### config.mk
export PLATFORM = asap7
export DESIGN_NAME = exe_mem_stage_reg
export DESIGN_NICKNAME = d
export VERILOG_FILES = /design/src/rtl/arm_pkg.sv /design/src/rtl/status_reg.sv /design/src/rtl/exe_mem_stage_reg.sv
export SDC_FILE = /design/constraint.sdc
export NUM_CORES = 1
export LEC_CHECK = 0
export ABC_CLOCK_PERIOD_IN_PS = 180
export BUFFER_PORTS_ARGS = -buffer_cell BUFx2_ASAP7_75t_R
export CAP_MARGIN = 20
export CORE_MARGIN = 1.5
export CORE_UTILIZATION = 37
export CORNER = BC
export CTS_BUF_LIST = BUFx8_ASAP7_75t_R
export DETAILED_ROUTE_END_ITERATION = 10
export GPL_TIMING_DRIVEN = 0
export PLACE_DENSITY = 0.67
export SYNTH_ARGS = -nofsm -noshare
export SYNTH_HDL_FRONTEND = slang
export SYNTH_SLANG_ARGS = --single-unit
### constraint.sdc
# times in ps, capacitances in fF
create_clock -name clk -period 180 [get_ports clk]
set_clock_uncertainty 15 [all_clocks]
set_input_delay 9 -clock clk [delete_from_list [all_inputs] [get_ports clk]]
set_output_delay 9 -clock clk [all_outputs]
set_load 10 [all_outputs]
### src/rtl/arm_pkg.sv
// Shared ARM pipeline definitions: status-register bit layout, default widths,
// and the 4-bit status vector type.
package arm_pkg;

  localparam int Z_BIT = 3;
  localparam int C_BIT = 2;
  localparam int N_BIT = 1;
  localparam int V_BIT = 0;

  localparam int DATA_W_DEF = 32;
  localparam int REG_W_DEF  = 4;

  typedef logic [3:0] status_t;

endpackage

### src/rtl/status_reg.sv
// Architectural status register {z,c,n,v}: loads d on edges with ld high.
// Latency 1 cycle, no combinational d->q path; no backpressure, holds when ld low.
module status_reg
  import arm_pkg::*;
(
  input  logic    clk,
  input  logic    rst,
  input  logic    ld,
  input  status_t d,
  output status_t q
);

  always_ff @(posedge clk or posedge rst) begin
    if (rst) begin
      q <= '0;
    end else if (ld) begin
      q <= d;
    end
  end

endmodule

### src/rtl/exe_mem_stage_reg.sv
// EXE/MEM pipeline register plus status register, 1-cycle latency; freeze holds everything,
// flush or !exe_valid inserts a bubble. EXE_MEM_PERF_EN adds retired/bubble counters.
module exe_mem_stage_reg
  import arm_pkg::*;
#(
  parameter int DATA_W = DATA_W_DEF,
  parameter int REG_W  = REG_W_DEF
) (
  input  logic              clk,
  input  logic              rst,
  input  logic              freeze,
  input  logic              flush,
  input  logic              exe_valid,
  input  logic              exe_s,
  input  logic [3:0]        exe_status,
  input  logic [DATA_W-1:0] alu_result,
  input  logic [DATA_W-1:0] st_val,
  input  logic [REG_W-1:0]  dest,
  input  logic              wb_en,
  input  logic              mem_r_en,
  input  logic              mem_w_en,
  output logic [3:0]        sr,
  output logic              mem_valid,
  output logic [DATA_W-1:0] mem_alu_result,
  output logic [DATA_W-1:0] mem_st_val,
  output logic [REG_W-1:0]  mem_dest,
  output logic              mem_wb_en,
  output logic              mem_r_en_o,
  output logic              mem_w_en_o
`ifdef EXE_MEM_PERF_EN
  ,
  output logic [31:0]       retired_cnt,
  output logic [31:0]       bubble_cnt
`endif
);

  logic load_vld;
  logic sr_ld;

  // A real instruction advances only when the stage is neither frozen nor squashed.
  assign load_vld = exe_valid & ~flush & ~freeze;
  assign sr_ld    = load_vld & exe_s;

  status_reg u_status_reg (
    .clk (clk),
    .rst (rst),
    .ld  (sr_ld),
    .d   (exe_status),
    .q   (sr)
  );

  always_ff @(posedge clk or posedge rst) begin
    if (rst) begin
      mem_valid      <= 1'b0;
      mem_alu_result <= '0;
      mem_st_val     <= '0;
      mem_dest       <= '0;
      mem_wb_en      <= 1'b0;
      mem_r_en_o     <= 1'b0;
      mem_w_en_o     <= 1'b0;
    end else if (!freeze) begin
      if (load_vld) begin
        mem_valid      <= 1'b1;
        mem_alu_result <= alu_result;
        mem_st_val     <= st_val;
        mem_dest       <= dest;
        mem_wb_en      <= wb_en;
        mem_r_en_o     <= mem_r_en;
        mem_w_en_o     <= mem_w_en;
      end else begin
        // Bubble: only control is cleared, data fields keep their last values.
        mem_valid  <= 1'b0;
        mem_wb_en  <= 1'b0;
        mem_r_en_o <= 1'b0;
        mem_w_en_o <= 1'b0;
      end
    end
  end

`ifdef EXE_MEM_PERF_EN
  always_ff @(posedge clk or posedge rst) begin
    if (rst) begin
      retired_cnt <= '0;
      bubble_cnt  <= '0;
    end else if (!freeze) begin
      if (load_vld) begin
        retired_cnt <= retired_cnt + 32'd1;
      end else begin
        bubble_cnt <= bubble_cnt + 32'd1;
      end
    end
  end
`endif

endmodule

==> results of run 1 <==
path summary, 6_finish.rpt:
| kind | startpoint | endpoint | slack (ps) | cells past startpoint |
|---|---|---|---|---|
| setup / recovery | mem_alu_result[8] | mem_alu_result[8] | 36 | 2 |
| hold / removal | rst | mem_st_val[21] | 0.3 | 4 |
| setup reg to reg | u_status_reg.q[1] | u_status_reg.q[1] | 74 | 3 |
| hold reg to reg | mem_valid | mem_valid | 32 | 2 |
| max in group asynchronous | rst | mem_alu_result[20] | 78 | 5 |
| min in group clk | st_val[6] | mem_st_val[6] | 0.6 | 4 |
where the power goes:
group	total, mW	switching, mW	internal (mW)
Clock	0.540	0.230	0.310
Sequential	0.735	0.0313	0.704
Combinational	0.942	0.616	0.326
through the flow:
step	cells	setup TNS [ps]	hold slack (ps)
2_1_floorplan	416	0	5.33
3_3_place_gp	655	-2067	18.1
3_5_place_dp	656	0	18.4
4_1_cts	807	0	-13.0
5_1_grt	828	0	-0.173
6_report	828	0	0.328
final cells by class:
cell class,instances,area (sq um)
Fill cell,660,50.5
Sequential cell,76,28.8
Timing Repair Buffer,312,23.0
Multi-Input combinational cell,153,15.7
Inverter,81,3.60
Tie cell,76,3.32
Buffer,30,2.54
Tap cell,84,2.45
Clock buffer,12,2.10
Clock inverter,4,0.277
kinds of logic (layout without fill, tap and decap cells):
family | Yosys count | in the layout | synth area share (%)
compound gates | 76 | 76 | 15.2
buf+inv | 111 | 439 | 12.1
flops | 76 | 76 | 56.8
other cells | 1 | 76 | 0.0863
simple gates | 77 | 77 | 15.8
repair_timing:
item,CTS,global route
endpoints found under the hold margin,110,12
hold buffers,135,21
resized for setup,0,0
state kept, by name (all words and copies together), names as in the netlist:
| signal | flops |
|---|---|
| mem_dest | 4 |
| mem_valid | 1 |
| mem_st_val | 32 |
| mem_r_en_o | 1 |
| u_status_reg.q | 4 |
| mem_alu_result | 32 |
| mem_w_en_o | 1 |
| mem_wb_en | 1 |
worst register-to-register path, delay by kind of cell (launching register included):
family / cells / stage delay, ps
flip-flops: 1 / 38
AO/OA/AOI/OAI: 1 / 17
buffers and inverters: 2 / 23
metal layers:
metal / vias to the layer above / global-route usage, % / share of wire [%]
M6: 0 / 0 / 0
M2: 2584 / 18.5 / 37
M7: - / 0 / 0
M1: 1867 / - / -
M3: 337 / 15.9 / 47
M4: 96 / 3.04 / 10
M5: 0 / 3.50 / 5.7
layout by cell type, fill, tap and decap left out:
| cell | instances |
|---|---|
| AND3x4 | 1 |
| BUFx8 | 12 |
| BUFx16f | 1 |
| INVx2 | 2 |
| INVx3 | 3 |
| OR5x1 | 4 |
| OA21x2 | 72 |
| INVx1 | 79 |
| BUFx6f | 2 |
| BUFx12f | 1 |
| DFFASRHQNx1 | 76 |
| BUFx3 | 1 |
| INVx4 | 1 |
| AO21x1 | 4 |
| TIEHIx1 | 76 |
| OR4x1 | 68 |
| BUFx2 | 337 |
| AND4x1 | 4 |
==> impl_results.md, run 1 <==
- Placement Rows: 42
- Slew margin rel.: 60.6%
- Mapped cell area: 50.7 sq um
- Cell Chain, Critical Path: INVx1 -> BUFx2
- Dominant cell type by area after synthesis: DFFASRHQNx1
- Pre-CTS setup slack: 28.8 ps
- Worst setup EP type: output port
- DRT M2 WL: 564 um
- Largest fanout on the critical path: 2
- Die height: 14.7 um
- CTS root buf: BUFx8
- Final min period: 144 ps
- Count leader, synth: INVx1
- Period utilization: 79.9%
- Worst-margin pin slew: 126 ps
- Most instantiated cells after synthesis: 79 x INVx1, 76 x DFFASRHQNx1, 72 x OA21x2
- Synth top area share: 56.8%
- Routed wire length: 1520 um
- WP buf/inv: 2
- Clock sinks: 76
- I/O pin cnt: 157
- Share of cells above drive strength 1: 58.2%
- Vias: 4884
- DIE AREA: 216 sq um
- Register area share after synthesis: 56.8%
- Synth warn: 1
- CTS Buffer Depth: 2
- Worst IR drop on VDD: 9.60 mV
- Placed cell areas: 68.1 sq um
- Fin worst setup slack: 36.2 ps
- CP Launch Type: flop
- Max-cap viol count: 0
- Vias per cell: 5.90
- Final hold vios: 0
- Area Growth Syn to Fin: 61.4%
- First-pass GRT wire length: 2270 um
- GPL Wtd Cong: 0.572
- N_diodes: 0
- Die Wd: 14.7 um
- Total power draw: 2.22 mW
- Cells after Synth: 341
- Final slew viol count: 0
- Post-CTS setup buffer count: 0
- PwrDens: 27100 nW/um^2
- IO Port Bufs: 155
- GRT Util Overall: 8.32%
- WL per Instance: 1.83 um
- Crit path required time: 156 ps
- Worst EP arrival: 120 ps
- Initial Util: 38.3%
- Synth unique cells: 15
- CTS buffer count: 9
- Final #Nets: 820
- Vias in the first global route: 4583
- Area contributors post-synth: DFFASRHQNx1 57%, OA21x2 14%, OR4x1 14%
- WL M3: 711 um
- Clock Pin Slew Worst Setup and Hold Paths: 12 ps
- Post-layout instance area: 81.8 sq um
- HPWL Detailed: 1050 um
- Crit path max-delay cell type: DFFASRHQNx1
- Flops & latches, synth: 76
- Clock Latency Late Sink: 40 ps
- CP peak stage delay: 40 ps
- CP top delay family: flip-flops
- Largest net degree at the start of global routing: 42
- Post-synth top flop: DFFASRHQNx1
- Crit Path Class: flop to output port
- First-iteration detailed-routing DRC count: 111
- Final setup fails: 0
- Drc violations: 0
- RSZ-0062 raised after global routing: no
- Final ANT Viol Nets: 0
- Fin util: 61.8%
- Leakage: 39.9 nW
- Core Box Area: 132 sq um
- CTS H-Tree Depth: 3
- Status: finished clean
- Synthesized area per cell: 0.149 sq um
- M4 Routed Length: 153 um
- TritonRoute pass-1 iters: 4
- Fraction of registers with async set/reset: 100%
- TritonCTS clock tree: built
- GRT overflow: 0
- Worst hold path type: primary input to async pin
- Max Freq: 6.95 GHz
Power figures use the tool's default switching activity.
==> inputs of run 2 (changes only) <==
--- a/config.mk
+++ b/config.mk
@@ -5,7 +5,7 @@
 export SDC_FILE = /design/constraint.sdc
 export NUM_CORES = 1
 export LEC_CHECK = 0
-export ABC_CLOCK_PERIOD_IN_PS = 180
+export ABC_CLOCK_PERIOD_IN_PS = 135
 export BUFFER_PORTS_ARGS = -buffer_cell BUFx2_ASAP7_75t_R
 export CAP_MARGIN = 20
 export CORE_MARGIN = 1.5
==> constraint.sdc (replaced) <==
# times in ps, capacitances in fF
create_clock -name clk -period 135 [get_ports clk]
set_clock_uncertainty 15 [all_clocks]
set_input_delay 6.75 -clock clk [delete_from_list [all_inputs] [get_ports clk]]
set_output_delay 6.75 -clock clk [all_outputs]
set_load 10 [all_outputs]
==> run 2 against run 1 <==
- the flow now finishes with violations (negative setup slack)
- final cell count is 2.9% higher
- first-iteration DRC count is 4.5% higher
- sequential share of layout area is 3.1 points lower
==> impl_results.md, run 2 (synthesis results as in run 1) <==
- Clock sinks: 76 (unchanged)
- CTS root buf: BUFx8
- Max-cap viol count: 0 (unchanged)
- Initial Util: 38.3% (unchanged)
- CTS H-Tree Depth: 3 (unchanged)
- Worst EP arrival: 114 ps (-5 ps)
- Crit Path Class: flop to output port
- Final setup fails: 2 (+2)
- Status: finished with violations
- Worst setup EP type: output port
- TritonCTS clock tree: built
- Largest regs: mem_alu_result x32, mem_st_val x32
- Internal power: 1.97 mW (+47%)
- Slew margin rel.: 80.3% (+20 points)
- Combinational power share: 48.7% (+6.2 points)
- CP Launch Type: flop
- Vias in the first global route: 4691 (+2.4%)
- Worst hold path type: primary input to flop
- I/O pin cnt: 157 (unchanged)
- Hold WS: 0.858 ps (+0.530 ps)
- Clock Pin Slew Worst Setup and Hold Paths: 12 ps (about the same)
- Non-Filler Instances: 852 (+2.9%)
- Largest fanout on the critical path: 2 (unchanged)
- Sequential fraction of design power: 31.3% (-1.9 points)
- Die height: 14.7 um (unchanged)
- GRT Util Overall: 8.54% (+0.22 points)
- Worst-margin pin slew: 63.2 ps (-63.0 ps)
- Switching Fraction: 38.5% (-1.0 points)
- Core Box Area: 132 sq um (unchanged)
- Final #Nets: 845 (+3.0%)
- Post-layout instance area: 89.8 sq um (+9.8%)
- Leakage: 49.8 nW (+25%)
- CTS Buffer Depth: 2 (unchanged)
- Vias per cell: 5.98 (+1.4%)
- DIE AREA: 216 sq um (unchanged)
- Largest net degree at the start of global routing: 31 (-26%)
- Commonest non-fill, non-tap cells in the layout: 272 x BUFx2, 78 x BUFx6f, 76 x DFFASRHQNx1, 76 x TIEHIx1, 72 x OA21x2
- Fin worst setup slack: -1.16 ps (-37.3 ps)
- GPL Wtd Cong: 0.573 (+0.24%)
- TritonRoute pass-1 iters: 3 (-1)
- Final min period: 136 ps
- WL per Instance: 1.91 um (+4.3%)
- Final slew viol count: 0 (unchanged)
- First-iteration detailed-routing DRC count: 116 (+4.5%)
- N_diodes: 0 (unchanged)
- Pre-CTS setup slack: -13.3 ps (-42.1 ps)
- Final ANT Viol Nets: 0 (unchanged)
- Final hold vios: 0 (unchanged)
- Crit path required time: 113 ps (-43 ps)
- CTS buffer count: 9 (unchanged)
- Worst IR drop on VDD: 13.5 mV (+40%)
- Period utilization: 101%
- Failing checks: negative setup slack
- Clock power frac: 20.0% (-4.4 points)
- HPWL Detailed: 1050 um (+0.48%)
- # fillers: 632 (-4.2%)
- Area Growth Syn to Fin: 77.1%
- Vias: 5094 (+4.3%)
- Total power draw: 3.20 mW (+44%)
- Placement Rows: 42 (unchanged)
- First-pass GRT wire length: 2330 um (+2.5%)
- Max Freq: 7.34 GHz
- IO Port Bufs: 155 (unchanged)
- Placed cell areas: 68.4 sq um (+0.47%)
- Cells after DPL: 657 (+0.15%)
- Die Wd: 14.7 um (unchanged)
- RSZ-0062 raised after global routing: yes
- Drc violations: 0 (unchanged)
- PwrDens: 35600 nW/um^2 (+31%)
- Clock Latency Late Sink: 40 ps (about the same)
- GRT overflow: 0 (unchanged)
- Sw power: 1.23 mW (+40%)
- Commonest non-fill, non-tap cell in the layout: BUFx2
- Share of cells above drive strength 1: 64.2% (+6.0 points)
- Routed wire length: 1630 um (+7.3%)
run 2: cell count changes in the layout (fill, tap and decap cells not counted), sizes merged:
cell,previous run,this run
BUF,354,377
INV,85,86
run 2: critical path, stage by stage (launching register included):
cell and delay [ps]:
DFFASRHQNx1 40, INVx1 14, BUFx6f 19
run 2: final timing paths:
check	from	end	slack, ps	cells after the start
min in group asynchronous	rst	mem_alu_result[29]	9	6
worst max-delay path	mem_st_val[8]	mem_st_val[8]	-1	2
max in group asynchronous	rst	mem_alu_result[14]	62	6
worst min register to register	mem_valid	mem_valid	34	2
worst min-delay path	exe_valid	u_status_reg.q[3]	0.9	4
worst max register to register	mem_r_en_o	mem_r_en_o	18	4
run 2: cell type report:
class                   count  area, sq um  share of cell area [%]
repair buffers            337         30.8                    34.3
plain buffers              30         2.54                    2.83
clock inverters             5        0.262                   0.292
clock buffers              10         1.75                    1.95
flip-flops and latches     76         28.8                    32.1
tie cells                  76         3.32                    3.70
multi-input cells         153         15.7                    17.5
well taps                  84         2.45                    2.73
inverters                  81         4.16                    4.63
run 2: timing repair:
item | in CTS | in global routing
setup endpoints to repair | 76 | 76
setup buffers | 0 | 13
hold endpoints to repair | 99 | 16
hold buffers | 136 | 31
pin swaps | 0 | 0
resized for setup | 185 | 81
cloned | 0 | 0
run 2: power by group through the flow:
stage / registers (mW) / logic (mW) / clock network (mW)
after floorplan: 0.994 / 0.881 / 0
after global placement: 0.999 / 1.14 / 0
after detailed placement: 0.997 / 1.16 / 0
after CTS: 0.982 / 1.44 / 0.651
after global routing: 1.00 / 1.60 / 0.676
final: 0.999 / 1.56 / 0.640
run 2: through the flow:
step / TNS [ps] / utilization [%]
2_1_floorplan: 0 / -
6_report: -1.23 / 67.9
4_1_cts: -0.467 / 64.0
3_3_place_gp: -570 / 51.2
5_1_grt: -137 / 67.9
3_5_place_dp: -586 / 51.7
run 2: layer usage:
metal | global-route usage, % | routed length, um | up-vias
M2 | 17.8 | 553 | 2654
M4 | 3.71 | 198 | 90
M3 | 16.6 | 774 | 434
M5 | 3.92 | 99 | 0
M1 | - | - | 1916
M7 | 0 | 0 | -
M6 | 0 | 0 | 0
==> inputs of run 3 (changes only) <==
--- a/config.mk
+++ b/config.mk
@@ -8,13 +8,15 @@
 export ABC_CLOCK_PERIOD_IN_PS = 135
 export BUFFER_PORTS_ARGS = -buffer_cell BUFx2_ASAP7_75t_R
 export CAP_MARGIN = 20
+export CELL_PAD_IN_SITES_DETAIL_PLACEMENT = 1
+export CELL_PAD_IN_SITES_GLOBAL_PLACEMENT = 2
 export CORE_MARGIN = 1.5
-export CORE_UTILIZATION = 37
+export CORE_UTILIZATION = 32
 export CORNER = BC
 export CTS_BUF_LIST = BUFx8_ASAP7_75t_R
 export DETAILED_ROUTE_END_ITERATION = 10
 export GPL_TIMING_DRIVEN = 0
-export PLACE_DENSITY = 0.67
+export PLACE_DENSITY = 0.86
 export SYNTH_ARGS = -nofsm -noshare
 export SYNTH_HDL_FRONTEND = slang
 export SYNTH_SLANG_ARGS = --single-unit
==> run 3 against run 2 <==
- the flow still finishes with violations (negative setup slack)
- critical path depth did not move
- count of clock-buffer cells in the layout up 1
- final cell count increased by 2.9%
- power rose by 3.5%
- non-clock buffer count is 18 higher
- combinational power increased by 4%
- flip-flop and latch count did not move
- worst setup slack worse by 2.2 ps
- die area up 12%
- hold slack gained 5.6 ps
==> impl_results.md, run 3 (synthesis results as in run 1) <==
- Initial Util: 32.6% (-5.7 points)
- CP top delay family: flip-flops
- Placement Rows: 46 (+9.5%)
- Crit path max-delay cell type: DFFASRHQNx1
- Worst hold path type: primary input to flop
- Hold Startpoint: exe_valid
- Leakage: 51.5 nW (+3.2%)
- Worst IR drop on VDD: 7.87 mV (-42%)
- Hold depth: 5 (+1)
- WL M3: 1050 um (+35%)
- First-iteration detailed-routing DRC count: 106 (-8.6%)
- Reg2reg start: mem_alu_result[10]
- HPWL Detailed: 1140 um (+8.2%)
- Die Wd: 15.6 um (+6.0%)
- CTS Buffer Depth: 2 (unchanged)
- Commonest non-fill, non-tap cell in the layout: BUFx2
- Failing checks: negative setup slack
- Worst-margin pin slew: 61.8 ps (-1.38 ps)
- Commonest non-fill, non-tap cells in the layout: 273 x BUFx2, 78 x BUFx6f, 76 x DFFASRHQNx1, 76 x TIEHIx1, 72 x OA21x2
- Final setup fails: 12 (+10)
- M4 Routed Length: 203 um (+2.5%)
- Fin util: 59.0% (-8.9 points)
- TritonCTS clock tree: built
- Routed wire length: 1980 um (+22%)
- IO Port Bufs: 155 (unchanged)
- I/O pin cnt: 157 (unchanged)
- DRT M2 WL: 633 um (+14%)
- N_diodes: 0 (unchanged)
- Vias per cell: 6.13 (+2.6%)
- Area Growth Syn to Fin: 81.1%
- Die height: 15.6 um (+6.0%)
- Largest regs: mem_alu_result x32, mem_st_val x32
- Worst Setup SP: u_status_reg.q[3]
- CP Launch Type: flop
- Placed cell areas: 68.6 sq um (+0.34%)
- WP depth: 2 (unchanged)
- Clock Pin Slew Worst Setup and Hold Paths: 13 ps (about the same)
- Crit path required time: 113 ps (about the same)
- Share of cells above drive strength 1: 66.4% (+2.2 points)
- GRT Util Overall: 8.85% (+0.31 points)
- First-pass GRT wire length: 2710 um (+16%)
- Fin worst setup slack: -3.31 ps (-2.16 ps)
- # fillers: 1164 (+84%)
- Total power draw: 3.31 mW (+3.5%)
- Final ANT Viol Nets: 0 (unchanged)
- GPL Wtd Cong: 0.538 (-6.2%)
- CP peak stage delay: 44 ps (+4 ps)
- Largest fanout on the critical path: 2 (unchanged)
- CTS root buf: BUFx8
- Final slew viol count: 0 (unchanged)
- Crit Path Class: flop to output port
- Core Box Area: 156 sq um (+18%)
- Post-layout instance area: 91.8 sq um (+2.2%)
- Worst setup EP type: output port
- Cell Chain, Critical Path: INVx2 -> BUFx6f
- Vias in the first global route: 5085 (+8.4%)
- CTS H-Tree Depth: 3 (unchanged)
- Pre-CTS setup slack: -13.6 ps (-0.272 ps)
- WL per Instance: 2.26 um (+18%)
- Cells on worst reg2reg path: 4 (unchanged)
- Period utilization: 102% (+1.6 points)
- Max-cap viol count: 0 (unchanged)
- Worst EP arrival: 117 ps (+2 ps)
- Vias: 5379 (+5.6%)
- Clock sinks: 76 (unchanged)
- Hold WS: 6.42 ps (+5.56 ps)
- Final #Nets: 863 (+2.1%)
- Drc violations: 0 (unchanged)
- Slew margin rel.: 80.7% (+0.43 points)
- Clock Latency Late Sink: 40 ps (about the same)
- WP buf/inv: 2 (unchanged)
- Max Freq: 7.23 GHz (-1.6%)
- Status: finished with violations
- GRT overflow: 0 (unchanged)
- DIE AREA: 243 sq um (+12%)
- Footprint of the multi-input gates: 15.7 sq um (unchanged)
- CTS buffer count: 9 (unchanged)
- RSZ-0062 raised after global routing: yes
- Largest net degree at the start of global routing: 36 (+16%)
- Final hold vios: 0 (unchanged)
- TritonRoute pass-1 iters: 4 (+1)
- Final min period: 138 ps (+2.16 ps)
- FF+latch area: 28.8 sq um (unchanged)
- PwrDens: 36000 nW/um^2 (+1.2%)
-- run 3: cell count changes in the layout (fill, tap and decap cells not counted), sizes merged --
| cell | before | now |
|---|---|---|
| BUF | 377 | 396 |
| INV | 86 | 84 |
-- run 3: path summary, 6_finish.rpt --
check                                     endpoint  slack, ps
min in group asynchronous       mem_alu_result[11]          7
worst min-delay path                    mem_w_en_o          6
max in group asynchronous              mem_dest[1]         68
worst max register to register  mem_alu_result[10]         12
worst max-delay path                         sr[3]         -3
worst min register to register   mem_alu_result[7]         36
-- run 3: tightest hold or removal path: cells and delay by family --
| kind | cells | cell delay [ps] |
|---|---|---|
| AO/OA/AOI/OAI | 1 | 12 |
| AND/OR/NAND/NOR | 1 | 14 |
| buffers and inverters | 3 | 41 |
-- run 3: layout make-up --
| cell class | count | share of cell area [%] |
|---|---|---|
| Tie cell | 76 | 3.62 |
| Buffer | 30 | 2.76 |
| Tap cell | 92 | 2.92 |
| Multi-Input combinational cell | 153 | 17.1 |
| Inverter | 81 | 4.67 |
| Clock inverter | 3 | 0.191 |
| Clock buffer | 11 | 2.10 |
| Sequential cell | 76 | 31.4 |
| Timing Repair Buffer | 355 | 35.2 |
-- run 3: layer usage --
layer | part of all wire [%] | global-route usage (%) | vias to the layer above
M5 | 4.8 | 3.69 | 0
M4 | 10 | 4.41 | 106
M6 | 0 | 0 | 0
M2 | 32 | 16.0 | 2911
M7 | 0 | 0 | -
M3 | 53 | 19.1 | 411
M1 | - | - | 1951
-- run 3: where the power goes --
group | internal [mW] | total [mW] | switching [mW]
Clock | 0.375 | 0.673 | 0.299
Sequential | 0.938 | 1.01 | 0.0673
Combinational | 0.725 | 1.63 | 0.905
-- run 3: timing repair --
action	in CTS	in global routing
gates resized for setup	222	53
setup buffers	1	29
endpoints found under the hold margin	151	15
hold buffers	138	30
setup endpoints to repair	76	76
-- run 3: through the flow --
step                      setup TNS (ps)  cells
after global placement              -584    663
after detailed placement            -630    665
after CTS                          -3.05    818
after floorplan                        0    416
final                              -10.9    877
after global routing                -188    877
